--- src/rtl/pipelined_adder_sub.sv ---
// WIDTH-bit add/subtract with the ripple carry cut into STAGES registered
// segments. Each segment adds its slice of the operands plus the carry
// registered by the segment below, so the carry advances one segment per clock.
// Signed overflow detection, optional saturation and a valid/ready stream
// handshake with a single global advance enable.
module pipelined_adder_sub #(
  parameter int WIDTH    = 16,
  parameter int STAGES   = 4,
  parameter int SATURATE = 0
) (
  input  logic             clk,
  input  logic             rst,
  input  logic             in_valid,
  output logic             in_ready,
  input  logic [WIDTH-1:0] a,
  input  logic [WIDTH-1:0] b,
  input  logic             sub,
  input  logic             cin,
  output logic             out_valid,
  input  logic             out_ready,
  output logic [WIDTH-1:0] sum,
  output logic             carry_out,
  output logic             overflow
);

  localparam int SEG = WIDTH / STAGES;

  // Stage inputs (st_*) and stage results (nx_*); index k is segment k.
  logic [WIDTH-1:0] st_a [STAGES];
  logic [WIDTH-1:0] st_b [STAGES];
  logic [WIDTH-1:0] st_s [STAGES];
  logic             st_c [STAGES];
  logic             st_v [STAGES];
  logic [WIDTH-1:0] nx_s [STAGES];
  logic             nx_c [STAGES];

  // Registers at the output of each segment. The last entry of r_v is the
  // stream's out_valid; the final sum/flags live in the output registers.
  logic [WIDTH-1:0] r_a  [STAGES];
  logic [WIDTH-1:0] r_b  [STAGES];
  logic [WIDTH-1:0] r_s  [STAGES];
  logic             r_c  [STAGES];
  logic             r_v  [STAGES];

  logic             en;
  logic [WIDTH-1:0] b_eff;
  logic             c0;
  logic [SEG:0]     seg;
  logic [WIDTH-1:0] raw;
  logic             a_msb;
  logic             b_msb;
  logic             ovf;
  logic [WIDTH-1:0] res;

  // Whole pipeline advances together whenever the output slot is free or drained.
  assign en        = ~out_valid | out_ready;
  assign in_ready  = en;
  assign out_valid = r_v[STAGES-1];

  // Operand conditioning, per-segment ripple add, and final overflow/saturation.
  always_comb begin
    b_eff = sub ? ~b : b;
    c0    = sub ? ~cin : cin;

    st_a[0] = a;
    st_b[0] = b_eff;
    st_s[0] = '0;
    st_c[0] = c0;
    st_v[0] = in_valid;
    for (int k = 1; k < STAGES; k++) begin
      st_a[k] = r_a[k-1];
      st_b[k] = r_b[k-1];
      st_s[k] = r_s[k-1];
      st_c[k] = r_c[k-1];
      st_v[k] = r_v[k-1];
    end

    seg = '0;
    for (int k = 0; k < STAGES; k++) begin
      seg = {1'b0, st_a[k][k*SEG +: SEG]} + {1'b0, st_b[k][k*SEG +: SEG]}
          + {{SEG{1'b0}}, st_c[k]};
      nx_s[k] = st_s[k];
      nx_s[k][k*SEG +: SEG] = seg[SEG-1:0];
      nx_c[k] = seg[SEG];
    end

    raw   = nx_s[STAGES-1];
    a_msb = st_a[STAGES-1][WIDTH-1];
    b_msb = st_b[STAGES-1][WIDTH-1];
    ovf   = (a_msb == b_msb) & (raw[WIDTH-1] != a_msb);
    res   = raw;
    if ((SATURATE != 0) && ovf) begin
      res = a_msb ? {1'b1, {(WIDTH-1){1'b0}}} : {1'b0, {(WIDTH-1){1'b1}}};
    end
  end

  // Segment registers advance on en; output registers load only on a valid result.
  always_ff @(posedge clk) begin
    if (rst) begin
      for (int k = 0; k < STAGES; k++) begin
        r_v[k] <= 1'b0;
      end
      sum       <= '0;
      carry_out <= 1'b0;
      overflow  <= 1'b0;
    end else if (en) begin
      for (int k = 0; k < STAGES; k++) begin
        r_v[k] <= st_v[k];
        r_a[k] <= st_a[k];
        r_b[k] <= st_b[k];
        r_s[k] <= nx_s[k];
        r_c[k] <= nx_c[k];
      end
      if (st_v[STAGES-1]) begin
        sum       <= res;
        carry_out <= nx_c[STAGES-1];
        overflow  <= ovf;
      end
    end
  end

endmodule

--- config.mk ---
export PLATFORM = ihp-sg13g2
export DESIGN_NAME = pipelined_adder_sub
export DESIGN_NICKNAME = d
export VERILOG_FILES = /design/src/rtl/pipelined_adder_sub.sv
export SDC_FILE = /design/constraint.sdc
export NUM_CORES = 1
export LEC_CHECK = 0
export BUFFER_PORTS_ARGS = -buffer_cell sg13g2_buf_2
export CAP_MARGIN = 20
export CORE_ASPECT_RATIO = 0.9
export CORE_MARGIN = 35
export CORE_UTILIZATION = 62
export CTS_CLUSTER_SIZE = 5
export DETAILED_ROUTE_END_ITERATION = 6
export HOLD_SLACK_MARGIN = 0.05
export PLACE_DENSITY = 0.87
export SLEW_MARGIN = 15
export SYNTH_ARGS = -nofsm -noshare
export SYNTH_HDL_FRONTEND = slang
export SYNTH_SLANG_ARGS = --single-unit
--- constraint.sdc ---
create_clock -name clk -period 2.15 [get_ports clk]
set_input_delay 0 -clock clk [delete_from_list [all_inputs] [get_ports clk]]
set_output_delay 0 -clock clk [all_outputs]
set_load 0.01 [all_outputs]
--- ihp-sg13g2_excerpts/config.mk ---
# From ihp-sg13g2/config.mk (excerpt)
# The design's config.mk overrides what is set with ?=.
export DONT_USE_CELLS += \
sg13g2_lgcp_1 \
sg13g2_sighold \
sg13g2_slgcp_1 \
sg13g2_dfrbp_2
export IO_PLACER_V ?= Metal2
export IO_PLACER_H ?= Metal3
export CORE_MARGIN ?= 17.5
export PLACE_DENSITY ?= 0.65
export MIN_ROUTING_LAYER    ?= Metal2
export MAX_ROUTING_LAYER    ?= Metal5
--- ihp-sg13g2_excerpts/tech.lef ---
# From ihp-sg13g2/lef/sg13g2_tech.lef (excerpt)
LAYER Metal2
  TYPE ROUTING ;
  DIRECTION VERTICAL ;
  PITCH 0.48 ;
  WIDTH 0.20 ;
END Metal2
LAYER Metal3
  TYPE ROUTING ;
  DIRECTION HORIZONTAL ;
  PITCH 0.42 ;
  WIDTH 0.20 ;
END Metal3
LAYER Metal4
  TYPE ROUTING ;
  DIRECTION VERTICAL ;
  PITCH 0.48 ;
  WIDTH 0.20 ;
END Metal4
LAYER Metal5
  TYPE ROUTING ;
  DIRECTION HORIZONTAL ;
  PITCH 0.42 ;
  WIDTH 0.20 ;
END Metal5
# From ihp-sg13g2/lef/sg13g2_stdcell.lef (excerpt)
SITE CoreSite
  CLASS CORE ;
  SIZE 0.48 BY 3.78 ;
END CoreSite
--- ihp-sg13g2_excerpts/setRC.tcl ---
# From ihp-sg13g2/setRC.tcl (excerpt)
# kohm/um and pF/um, for estimates until the routed wires are extracted.
set_layer_rc -layer Metal2 -resistance 2.53519E-03 -capacitance 1.69121E-04
set_layer_rc -layer Metal3 -resistance 1.54329E-03 -capacitance 1.82832E-04
set_layer_rc -layer Metal4 -resistance 6.31424E-04 -capacitance 1.66454E-04
set_layer_rc -layer Metal5 -resistance 6.84051E-04 -capacitance 8.57431E-05
set_wire_rc -signal -resistance 2.07259E-03 -capacitance 1.73072E-04
set_wire_rc -clock -resistance 2.48603E-03 -capacitance 1.44812E-04
--- ihp-sg13g2_excerpts/cells.lib ---
/* An excerpt, not the whole library; the values are those that the flow read. It holds, for a
   selection of cell families, the type with the most instances after synthesis (run 1). It also
   covers part of the worst setup path after synthesis (run 1). Delay tables are given for some arcs
   of that path, cut to the rows and columns near its slews and loads. Where several tables fit an
   arc's edges, the slowest sets its delay; tables that set no delay on this path are left out.
   Everything else is left out. */
/* ihp-sg13g2/lib/sg13g2_stdcell_typ_1p20V_25C.lib */
library (sg13g2_stdcell_typ_1p20V_25C) {
  delay_model : table_lookup;
  capacitive_load_unit (1,pf);
  leakage_power_unit : "1pW";
  time_unit : "1ns";
  voltage_unit : "1V";
  input_threshold_pct_fall : 50;
  input_threshold_pct_rise : 50;
  nom_temperature : 25;
  nom_voltage : 1.2;
  output_threshold_pct_fall : 50;
  output_threshold_pct_rise : 50;
  slew_lower_threshold_pct_fall : 20;
  slew_lower_threshold_pct_rise : 20;
  slew_upper_threshold_pct_fall : 80;
  slew_upper_threshold_pct_rise : 80;
  operating_conditions (sg13g2_stdcell_typ_1p20V_25C) {
    process : 1;
    temperature : 25;
    voltage : 1.2;
  }
  lu_table_template (TIMING_DELAY_7x7ds1) {
    variable_1 : input_net_transition;
    variable_2 : total_output_net_capacitance;
  }
  cell (sg13g2_a21oi_1) {
    area : 9.072;
    pin (Y) {
      direction : "output";
      function : "!((A1*A2)+B1)";
      timing () {
        related_pin : "B1";
        timing_sense : negative_unate;
        timing_type : combinational;
        when : "(A1 * !A2)";
        cell_fall (TIMING_DELAY_7x7ds1) {
          index_1 ("0.0186, 0.0966, 0.174");
          index_2 ("0.001, 0.0234");
          values ( \
            "0.0222611, 0.0743531", \
            "0.0440485, 0.120523", \
            "0.0556424, 0.155019" \
          );
        }
      }
    }
    pin (A1) {
      direction : "input";
      capacitance : 0.00301392;
    }
    pin (A2) {
      direction : "input";
      capacitance : 0.00304949;
    }
    pin (B1) {
      direction : "input";
      capacitance : 0.00287829;
    }
  }
  cell (sg13g2_buf_8) {
    area : 23.5872;
    pin (X) {
      direction : "output";
      function : "A";
      timing () {
        related_pin : "A";
        timing_sense : positive_unate;
        timing_type : combinational;
        cell_rise (TIMING_DELAY_7x7ds1) {
          index_1 ("0.0186, 0.0966, 0.174");
          index_2 ("0.001, 0.1872");
          values ( \
            "0.0558704, 0.128711", \
            "0.0936785, 0.167695", \
            "0.118276, 0.194256" \
          );
        }
      }
    }
    pin (A) {
      direction : "input";
      capacitance : 0.00856578;
    }
  }
  cell (sg13g2_dfrbpq_1) {
    area : 48.9888;
    cell_leakage_power : 510.516;
    pin (Q) {
      direction : "output";
      function : "IQ";
    }
    pin (CLK) {
      direction : "input";
      capacitance : 0.00276968;
    }
    pin (D) {
      direction : "input";
      capacitance : 0.00141962;
    }
    pin (RESET_B) {
      direction : "input";
      capacitance : 0.00508666;
    }
    ff (IQ,IQN) {
      clear : "RESET_B'";
      clocked_on : "CLK";
      next_state : "D";
    }
  }
  cell (sg13g2_inv_4) {
    area : 10.8864;
    pin (Y) {
      direction : "output";
      function : "!(A)";
      timing () {
        related_pin : "A";
        timing_sense : negative_unate;
        timing_type : combinational;
        cell_fall (TIMING_DELAY_7x7ds1) {
          index_1 ("0.0966, 0.174, 0.3294");
          index_2 ("0.001, 0.0936, 0.156");
          values ( \
            "0.0319803, 0.117677, 0.155566", \
            "0.0399339, 0.151627, 0.196367", \
            "0.0498548, 0.202455, 0.260076" \
          );
        }
      }
    }
    pin (A) {
      direction : "input";
      capacitance : 0.0112211;
    }
  }
  cell (sg13g2_mux2_1) {
    area : 18.144;
    cell_leakage_power : 246.339;
    pin (X) {
      direction : "output";
      function : "(!S*A0)+(S*A1)";
    }
    pin (A0) {
      direction : "input";
      capacitance : 0.00278055;
    }
    pin (A1) {
      direction : "input";
      capacitance : 0.00288461;
    }
    pin (S) {
      direction : "input";
      capacitance : 0.00505031;
    }
  }
  cell (sg13g2_nand2_1) {
    area : 7.2576;
    cell_leakage_power : 81.2456;
    pin (Y) {
      direction : "output";
      function : "!(A*B)";
    }
    pin (A) {
      direction : "input";
      capacitance : 0.00288593;
    }
    pin (B) {
      direction : "input";
      capacitance : 0.00297812;
    }
  }
  cell (sg13g2_nor2b_2) {
    area : 12.7008;
    pin (Y) {
      direction : "output";
      function : "!(A+!B_N)";
      timing () {
        related_pin : "B_N";
        timing_sense : positive_unate;
        timing_type : combinational;
        cell_rise (TIMING_DELAY_7x7ds1) {
          index_1 ("0.0186, 0.0966");
          index_2 ("0.001, 0.0468");
          values ( \
            "0.0785573, 0.213982", \
            "0.116584, 0.252127" \
          );
        }
      }
    }
    pin (A) {
      direction : "input";
      capacitance : 0.00567165;
    }
    pin (B_N) {
      direction : "input";
      capacitance : 0.00268047;
    }
  }
  cell (sg13g2_o21ai_1) {
    area : 9.072;
    cell_leakage_power : 126.64;
    pin (Y) {
      direction : "output";
      function : "!((A1+A2)*B1)";
    }
    pin (A1) {
      direction : "input";
      capacitance : 0.00337155;
    }
    pin (A2) {
      direction : "input";
      capacitance : 0.0033406;
    }
    pin (B1) {
      direction : "input";
      capacitance : 0.00320963;
    }
  }
  cell (sg13g2_xnor2_1) {
    area : 14.5152;
    cell_leakage_power : 194.767;
    pin (Y) {
      direction : "output";
      function : "!(A^B)";
    }
    pin (A) {
      direction : "input";
      capacitance : 0.00562179;
    }
    pin (B) {
      direction : "input";
      capacitance : 0.00508831;
    }
  }
}
[Use of the excerpt's cells after synthesis (run 1)]
Cells by type
  dfrbpq_1: number 97, area 4751.9 µm²
  nand2_1: number 76, area 551.6 µm²
  mux2_1: number 47, area 852.8 µm²
  o21ai_1: number 41, area 372.0 µm²
  xnor2_1: number 35, area 508.0 µm²
  a21oi_1: number 28, area 254.0 µm²
  buf_8: number 5, area 117.9 µm²
  nor2b_2: number 1, area 12.7 µm²
  inv_4: number 1, area 10.9 µm²
  types not in the excerpt (25): number 102, area 1072.1 µm²
  all cells: number 433, area 8503.9 µm²

[Worst setup path after synthesis (run 1), arc by arc]
OpenSTA, ideal clock, no wires.
Launch
  kind: register to register
  clock arrival at the launching flip-flop: 0.0000 ns
Arc by arc
  dfrbpq_1: pins CLK -> Q, edge in and out rise -> rise, slew at the input 0.0000 ns, output load 0.0158 pF, arc delay 0.1903 ns
  nor2b_2: pins B_N -> Y, edge in and out rise -> rise, slew at the input 0.0739 ns, output load 0.0267 pF, arc delay 0.1815 ns
  inv_4: pins A -> Y, edge in and out rise -> fall, slew at the input 0.1268 ns, output load 0.0299 pF, arc delay 0.0650 ns
  nand2_2: pins B -> Y, edge in and out fall -> rise, slew at the input 0.0466 ns, output load 0.0087 pF, arc delay 0.0455 ns
  buf_8: pins A -> X, edge in and out rise -> rise, slew at the input 0.0362 ns, output load 0.0346 pF, arc delay 0.0776 ns
  a21oi_1: pins B1 -> Y, edge in and out rise -> fall, slew at the input 0.0313 ns, output load 0.0027 pF, arc delay 0.0302 ns
  mux4_1: pins A2 -> X, edge in and out fall -> fall, slew at the input 0.0400 ns, output load 0.0026 pF, arc delay 0.1843 ns
  a21o_1: pins B1 -> X, edge in and out fall -> fall, slew at the input 0.0373 ns, output load 0.0014 pF, arc delay 0.0992 ns
At the end point
  arrival time: 0.8736 ns
  data required time: 2.0311 ns
  path slack: 1.1575 ns

==> results of run 1 <==
==> layout make-up <==
class / instances / area [um2]
multi-input combinational: 295 / 3320
clock buffer: 17 / 392
clock inverter: 15 / 81.6
tie: 97 / 704
timing repair buffer: 118 / 1300
sequential: 97 / 4750
fill: 468 / 2440
inverter: 12 / 70.8
==> cell usage after synthesis <==
master    number  area share
nor4_1         1      0.0013
buf_2          8      0.0085
and3_1         2      0.0030
or4_1          2      0.0034
a21oi_2        3      0.0051
inv_4          1      0.0013
inv_1         11      0.0070
nor2b_1        1      0.0011
buf_4          8       0.014
xor2_1         9       0.015
nor3_1         2      0.0021
nand2_1       76       0.065
buf_1          7      0.0060
mux4_1         1      0.0045
dfrbpq_1      97        0.56
nand4_1        2      0.0026
a21oi_1       28       0.030
nand2b_1       6      0.0064
tiehi          1     0.00085
a22oi_1        5      0.0064
a21o_1         6      0.0090
nand3_1        5      0.0053
mux2_1        47        0.10
o21ai_1       41       0.044
nor2b_2        1      0.0015
buf_8          5       0.014
xnor2_1       35       0.060
nand3b_1       1      0.0015
or2_1          1      0.0011
nor2_1         9      0.0077
and2_1         6      0.0064
or3_1          1      0.0015
nand2_2        1      0.0013
a221oi_1       3      0.0051
==> worst max path at each step <==
stage	startpoint	depth (start not counted)	slack, ns	endpoint
after floorplan	r_v[0][3]	7	1.16	r_s[0][3]
after global placement	r_v[0][3]	5	0.82	r_a[1][10]
after detailed placement	r_v[0][3]	5	0.76	r_a[0][9]
after CTS	r_v[0][3]	5	0.75	r_a[0][10]
after global routing	b[3]	8	0.65	r_c[0]
final	b[3]	8	0.70	r_c[0]
==> worst min-delay path: stages <==
cell and delay [ns]:
buf_2 0.08, or2_1 0.09, o21ai_1 0.06, xnor2_1 0.10, o21ai_1 0.07
==> metrics by stage <==
stage	cell area (um2)	total power (uW)	util	hold slack, ns	instances
2_1_floorplan	9200	3390	-	0.0883	529
3_3_place_gp	9530	3490	0.730	0.188	582
3_5_place_dp	9530	3530	0.730	0.192	582
4_1_cts	10600	4610	0.813	0.0755	651
5_1_grt	10600	4780	0.813	0.115	651
6_report	10600	4600	0.813	0.0913	651
==> logic make-up after synthesis <==
kind of cell / synth area share
muxes: 0.105
other: 0.000853
xor gates and xnor gates: 0.0751
buffers and inverters: 0.0504
and+or+nand+nor: 0.111
DFF: 0.559
AOI/OAI and AO/OA: 0.0992
==> flip-flops by register name, summed over array words and instances, names as in the netlist <==
register,count
carry_out,1
overflow,1
r_a,24
r_b,24
r_c,3
r_s,24
r_v,4
sum,16
==> power breakdown <==
part           switching, uW  total, uW  internal, uW
Sequential               160       2980          2820
Clock                    450       1030           583
Combinational            268        591           323
Total                    879       4600          3720
==> metal layers <==
metal,up-vias,GRT usage,share of wire,routed length (um)
Metal5,-,0,0,0
Metal4,0,0.00244,0.057,920
Metal3,128,0.0850,0.37,5960
Metal2,1564,0.172,0.57,9220
Metal1,1864,-,-,-
==> what timing repair did <==
action,in CTS,in global routing
resized for setup,0,0
endpoints found under the hold margin,47,0
hold buffers,37,0
==> reports/results.txt, run 1 <==
status -> finished, violations left
failing checks -> max-fanout violations
Pwr Density -> 434 nW/um2
worst r2r src -> r_v[0][3]
sequential fraction of the synthesis area -> 0.559
Die Wd -> 193 um
CTS tree -> built
LEAKAGE -> 0.235 uW
Crit path max-delay family -> buffers and inverters
slew margin rel. -> 0.885
Clock Skews -> 0.00344 ns
CP required -> 2.37 ns
Worst IR Drop VDD -> 6750 uV
worst setup margin -> 0.697 ns
FP Rows -> 28
Global Route Usage Sum -> 0.0627
final wirelength -> 16100 um
# port buffers -> 57
post-CTS setup buffers -> 0
initial DRC count -> 209
crit share post-route -> 0.676
Mean Syn Cell Area -> 19.6 um2
maximum clock frequency -> 0.688 GHz
DR vias/cell -> 5.46
time the worst path needs with I/O delays and setup -> 1.45 ns
slowest stage delay, CP -> 0.39 ns
unrepaired setup endpoints after global routing -> false
R2R cell count -> 5
min-delay src -> cin
DRT antenna net count -> 0
reg2reg end -> r_a[0][15]
synth warn -> 1
# Taps -> 0
crit path DAT -> 1.68 ns
Hold Path Sink -> r_s[0][1]
HP Class -> in2reg
DR WL/cell -> 24.7 um
Final Max Tran Viols -> 0
antenna violations before repair -> 0
grt ovf -> 0
startpoint type of the worst setup path -> input port
Crit path buffers/inverters -> 4
via count -> 3556
worst-path fanout max -> 3
Crit path top cell by count -> dlygate4sd3_1
Initial Util -> 0.651
io pins -> 58
clk sink count -> 97
layout cell share with drive strength beyond 1 -> 0.123
most frequent cells in the layout -> 97 x dfrbpq_1, 97 x tiehi, 76 x nand2_1
CTS max path bufs -> 2
H-tree levels -> 4
CP cell instances -> dlygate4sd3_1 -> buf_2 -> xor2_1 -> nand2_1 -> dlygate4sd3_1 -> a21o_1 -> a22oi_1 -> dlygate4sd3_1
MaxCap Viol Count -> 0
max-fanout violation count -> 1
pre-CTS setup slack -> 0.763 ns
Hold Path Depth -> 5
NumNets Final -> 676
vias in the first global route -> 3555
Setup violations, final -> 0
element type at the critical path end -> flop
CP max-delay cell -> dlygate4sd3_1
height of the die -> 181 um
die area -> 35000 um2
core area -> 13100 um2
RePlAce Congestion -> 0.510
CTS root buf -> buf_4
Synth Register Bits -> 97
ANT cells -> 0
Yosys cell types -> 34
first-pass GRT wire length -> 24900 um
largest net degree at the start of global routing -> 17
reg2reg setup slack -> 0.76 ns
final count of hold timing violations -> 0
Post-Syn Area -> 8500 um2
critical path class -> in2reg
Synth-to-Final Area Change -> 24.8%
worst skew pair latency -> 0.34 ns
pin slew with the least headroom to its limit -> 0.288 ns
Reg clk slew, reported paths -> 0.04 ns
cell count after synthesis -> 433
drt pass-1 iters -> 5
drt drc -> 0
TritonCTS Buffers -> 17
setup TNS -> 0 ns
dpl hpwl -> 11400 um
(Power assumes the default switching activity.)
==> run 2, diff against run 1 <==
--- a/config.mk
+++ b/config.mk
@@ -5,15 +5,16 @@
 export SDC_FILE = /design/constraint.sdc
 export NUM_CORES = 1
 export LEC_CHECK = 0
+export ABC_AREA = 1
 export BUFFER_PORTS_ARGS = -buffer_cell sg13g2_buf_2
 export CAP_MARGIN = 20
 export CORE_ASPECT_RATIO = 0.9
 export CORE_MARGIN = 35
-export CORE_UTILIZATION = 62
+export CORE_UTILIZATION = 57
 export CTS_CLUSTER_SIZE = 5
 export DETAILED_ROUTE_END_ITERATION = 6
 export HOLD_SLACK_MARGIN = 0.05
-export PLACE_DENSITY = 0.87
+export PLACE_DENSITY = 0.81
 export SLEW_MARGIN = 15
 export SYNTH_ARGS = -nofsm -noshare
 export SYNTH_HDL_FRONTEND = slang
==> constraint.sdc (replaced) <==
create_clock -name clk -period 1.35 [get_ports clk]
set_input_delay 0 -clock clk [delete_from_list [all_inputs] [get_ports clk]]
set_output_delay 0 -clock clk [all_outputs]
set_load 0.01 [all_outputs]
==> reports/results.txt, run 2 <==
status -> finished, violations left
failing checks -> max-fanout violations
final instance area -> 10300 um2
Yosys top cell by area -> dfrbpq_1
critical path class -> reg2reg
most instantiated cells after synthesis -> 97 x dfrbpq_1, 66 x nand2_1, 47 x o21ai_1
largest registers -> r_a x24, r_b x24, r_s x24
io pins -> 58
Hold Path Sink -> r_c[0]
CTS max path bufs -> 2
CP required -> 1.57 ns
ANT cells -> 0
Hold Path Depth -> 6
unrepaired setup endpoints after global routing -> false
CP max-delay cell -> dfrbpq_1
final count of hold timing violations -> 0
# Taps -> 0
via count -> 3205
cell count after synthesis -> 423
Worst IR Drop VDD -> 14600 uV
Pwr Density -> 692 nW/um2
WHS -> 0.102 ns
worst r2r src -> r_a[1][8]
startpoint type of the worst setup path -> flop
Die Wd -> 194 um
setup TNS -> 0 ns
H-tree levels -> 4
Global Route Usage Sum -> 0.0508
NumNets Final -> 683
worst-path fanout max -> 2
Inst Count DP -> 589
height of the die -> 182 um
Mean Syn Cell Area -> 18.7 um2
Yosys cell types -> 22
max-fanout violation count -> 1
Reg clk slew, reported paths -> 0.04 ns
min-delay src -> sub
LEAKAGE -> 0.251 uW
grt ovf -> 0
DRT antenna net count -> 0
largest net degree at the start of global routing -> 17
CTS tree -> built
dpl hpwl -> 10300 um
worst skew pair latency -> 0.34 ns
layout cell share with drive strength beyond 1 -> 0.135
Layout Cells excl Fill -> 658
most frequent cell after synthesis -> dfrbpq_1
slowest stage delay, CP -> 0.20 ns
drt drc -> 0
MaxCap Viol Count -> 0
CTS Hold Bufs -> 37
drt pass-1 iters -> 4
vias in the first global route -> 3315
Post-Syn Area -> 7930 um2
RePlAce Congestion -> 0.515
pin slew with the least headroom to its limit -> 0.220 ns
DR WL/cell -> 20.2 um
R2R cell count -> 10
first-pass GRT wire length -> 20500 um
CP cell instances -> xor2_1 -> nand2_1 -> o21ai_1 -> nand2_1 -> o21ai_1 -> nand2_1 -> nand2_1 -> nand2_1 -> nand3_1 -> nand2_1
die area -> 35300 um2
synth warn -> 1
DR vias/cell -> 4.87
clk sink count -> 97
post-CTS resize count -> 0
Synth Register Bits -> 97
post-CTS setup buffers -> 0
HP Class -> in2reg
Area contributors post-synth -> dfrbpq_1 60%, nand2_1 6.0%, mux2_1 6.0%, o21ai_1 5.4%, xnor2_1 5.1%
Setup violations, final -> 0
maximum clock frequency -> 0.837 GHz
crit share post-route -> 0.885
Crit path top cell by count -> nand2_1
Synth Flop Type -> dfrbpq_1
# port buffers -> 57
crit path DAT -> 1.42 ns
sequential fraction of the synthesis area -> 0.600
reg2reg setup slack -> 0.16 ns
Clock Skews -> 0.00568 ns
CTS root buf -> buf_4
most frequent cells in the layout -> 97 x dfrbpq_1, 97 x tiehi, 66 x nand2_1
time the worst path needs with I/O delays and setup -> 1.19 ns
reg2reg end -> r_s[2][11]
slew margin rel. -> 0.912
FP Rows -> 28
core area -> 13100 um2
antenna violations before repair -> 0
share of the synthesized area in the top cell type -> 0.600
Synth-to-Final Area Change -> 29.8%
TritonCTS Buffers -> 17
initial DRC count -> 110
final wirelength -> 13300 um
placed instance area -> 9210 um2
Initial Util -> 0.605
element type at the critical path end -> flop
Final Max Tran Viols -> 0
## run 2: cell types whose count changed in the layout (fill, tap and decap cells not counted), sizes merged, moves of 8 or more
cell,delta
mux2,-21
a21oi,+9
inv,+27
nand2,-8
nor2,+15
buf,+8
## run 2: worst max path at each step
| stage | start | endpoint | slack [ns] |
|---|---|---|---|
| finish | r_a[1][8] | r_s[2][11] | 0.16 |
| global route | r_a[1][8] | r_s[2][11] | 0.07 |
| CTS | r_a[1][8] | r_s[2][11] | 0.17 |
| detailed placement | r_a[1][8] | r_s[2][11] | 0.22 |
| global placement | r_a[1][8] | r_s[2][11] | 0.33 |
| floorplan | r_v[0][3] | r_a[2][13] | 0.41 |
## run 2: stage by stage
step	setup WS, ns	total power, uW	utilization
after floorplan	0.408	5200	-
after global placement	0.328	5400	0.703
after detailed placement	0.216	5450	0.703
after CTS	0.167	7170	0.785
after global routing	0.0723	7400	0.785
final	0.156	7120	0.785
## run 2: routing by layer
metal	wire length, um	track usage	vias up
Metal1	-	-	1810
Metal2	7260	0.124	1333
Metal3	5860	0.0824	55
Metal4	161	0	7
Metal5	27	0	-
## run 2: cells by family (layout without fill, tap and decap cells)
logic type,Yosys count,after routing,share of synthesized area
simple gates,106,106,0.102
flops,97,97,0.600
compound gates,92,92,0.108
buf+inv,58,197,0.0515
xor+xnor,43,43,0.0788
mux,26,26,0.0595
other cells,1,97,0.000916
## run 2: final cells by class
type | count | area [um2]
clock buffer | 17 | 392
inverter | 39 | 216
multi-input combinational | 267 | 2760
clock inverter | 15 | 81.6
tie | 97 | 704
fill | 522 | 2820
sequential | 97 | 4750
timing repair buffer | 126 | 1380
## run 2: power by group
group / switching (uW) / internal (uW) / total, uW
clock network: 704 / 928 / 1630
logic: 419 / 457 / 876
registers: 183 / 4430 / 4610
## run 2: critical path, delay by kind of cell, from the launching register on
family / cells / cell delay [ns]
AOI/OAI and AO/OA: 2 / 0.17
xor gates and xnor gates: 1 / 0.16
DFF: 1 / 0.20
and+or+nand+nor: 7 / 0.54
==> run 3, diff against run 2 <==
--- a/config.mk
+++ b/config.mk
@@ -5,16 +5,15 @@
 export SDC_FILE = /design/constraint.sdc
 export NUM_CORES = 1
 export LEC_CHECK = 0
-export ABC_AREA = 1
 export BUFFER_PORTS_ARGS = -buffer_cell sg13g2_buf_2
 export CAP_MARGIN = 20
 export CORE_ASPECT_RATIO = 0.9
 export CORE_MARGIN = 35
-export CORE_UTILIZATION = 57
+export CORE_UTILIZATION = 58
 export CTS_CLUSTER_SIZE = 5
 export DETAILED_ROUTE_END_ITERATION = 6
 export HOLD_SLACK_MARGIN = 0.05
-export PLACE_DENSITY = 0.81
+export PLACE_DENSITY = 0.82
 export SLEW_MARGIN = 15
 export SYNTH_ARGS = -nofsm -noshare
 export SYNTH_HDL_FRONTEND = slang
==> reports/results.txt, run 3 (synthesized netlist as in run 1, its figures left out) <==
largest net degree at the start of global routing -> 17
Inst Count DP -> 594
Clock Skews -> 0.00585 ns
unrepaired setup endpoints after global routing -> false
clk sink count -> 97
RePlAce Congestion -> 0.494
failing checks -> max-fanout violations
worst skew pair latency -> 0.34 ns
die area -> 36500 um2
# port buffers -> 57
CTS max path bufs -> 2
post-CTS setup buffers -> 0
height of the die -> 185 um
final count of hold timing violations -> 0
area of the multi-input gates -> 3320 um2
crit share post-route -> 0.928
Layout fillers -> 544
status -> finished, violations left
drt drc -> 0
TritonCTS Buffers -> 17
Final Max Tran Viols -> 0
crit path DAT -> 1.46 ns
ANT cells -> 0
Worst IR Drop VDD -> 5890 uV
Design Power -> 7310 uW
CTS tree -> built
DR WL/cell -> 23.2 um
Layout Cells excl Fill -> 666
initial DRC count -> 113
CP max-delay cell -> dlygate4sd3_1
core area -> 13900 um2
dpl hpwl -> 11600 um
Pwr Density -> 679 nW/um2
Setup violations, final -> 0
post-layout util -> 0.772
grt ovf -> 0
pin slew with the least headroom to its limit -> 0.364 ns
FF+latch area -> 4750 um2
Synth-to-Final Area Change -> 26.6%
Die Wd -> 198 um
Global Route Usage Sum -> 0.0570
io pins -> 58
element type at the critical path end -> flop
Reg clk slew, reported paths -> 0.04 ns
maximum clock frequency -> 0.799 GHz
CTS root buf -> buf_4
time the worst path needs with I/O delays and setup -> 1.25 ns
MaxCap Viol Count -> 0
final wirelength -> 15500 um
first-pass GRT wire length -> 24000 um
slowest stage delay, CP -> 0.37 ns
layout cell share with drive strength beyond 1 -> 0.131
pre-CTS setup slack -> 0.0941 ns
DRT antenna net count -> 0
H-tree levels -> 4
critical path class -> in2reg
worst setup margin -> 0.0978 ns
vias in the first global route -> 3655
most frequent cells in the layout -> 97 x dfrbpq_1, 97 x tiehi, 76 x nand2_1
antenna violations before repair -> 0
DR vias/cell -> 5.27
max-fanout violation count -> 1
startpoint type of the worst setup path -> input port
worst-path fanout max -> 6
CP required -> 1.56 ns
CP cell instances -> dlygate4sd3_1 -> buf_2 -> a22oi_1 -> a221oi_1 -> a21oi_2 -> a21o_1 -> dlygate4sd3_1 -> a22oi_1
slew margin rel. -> 0.855
NumNets Final -> 691
LEAKAGE -> 0.280 uW
Initial Util -> 0.610
via count -> 3513
# Taps -> 0
HP Class -> in2reg
largest registers -> r_a x24, r_b x24, r_s x24
setup TNS -> 0 ns
FP Rows -> 29
drt pass-1 iters -> 4
run 3: path summary, 6_finish.rpt:
path	startpoint	endpoint	slack, ns	depth (start not counted)
max	b[0]	r_c[0]	0.1	8
min reg2reg	r_s[1][4]	r_s[1][4]	0.29	2
min	sub	r_b[0][15]	0.10	4
max reg2reg	r_v[0][3]	r_b[0][13]	0.15	7
run 3: metrics by stage:
stage	cell area, um2	hold WS [ns]
global route	10800	0.106
finish	10800	0.101
floorplan	9200	0.0883
CTS	10800	0.0842
global placement	9630	0.186
detailed placement	9630	0.191
run 3: layout make-up:
type / instances / area share
clock inverters: 15 / 0.00759
clock buffers: 17 / 0.0364
tie cells: 97 / 0.0654
inverters: 12 / 0.00657
flip-flops and latches: 97 / 0.442
multi-input cells: 295 / 0.308
repair buffers: 133 / 0.134
run 3: repair_timing:
item                                    CTS  global route
endpoints found under the setup margin    0            19
hold endpoints to repair                 41             0
resized for setup                         0             1
hold buffers                             41             0
run 3: metal layers:
metal / up-vias / track usage / wire (um)
Metal4: 0 / 0.00300 / 455
Metal3: 70 / 0.0817 / 6140
Metal1: 1893 / - / -
Metal5: - / 0 / 0
Metal2: 1550 / 0.151 / 8870
run 3: critical path, delay by kind of cell:
family | cells | cell delay [ns]
buffers and inverters | 3 | 0.86
AOI/OAI and AO/OA | 5 | 0.59
run 3: power by group:
| group | internal (uW) | switching (uW) |
|---|---|---|
| Combinational | 522 | 427 |
| Sequential | 4490 | 244 |
| Clock | 927 | 701 |
| Total | 5940 | 1370 |
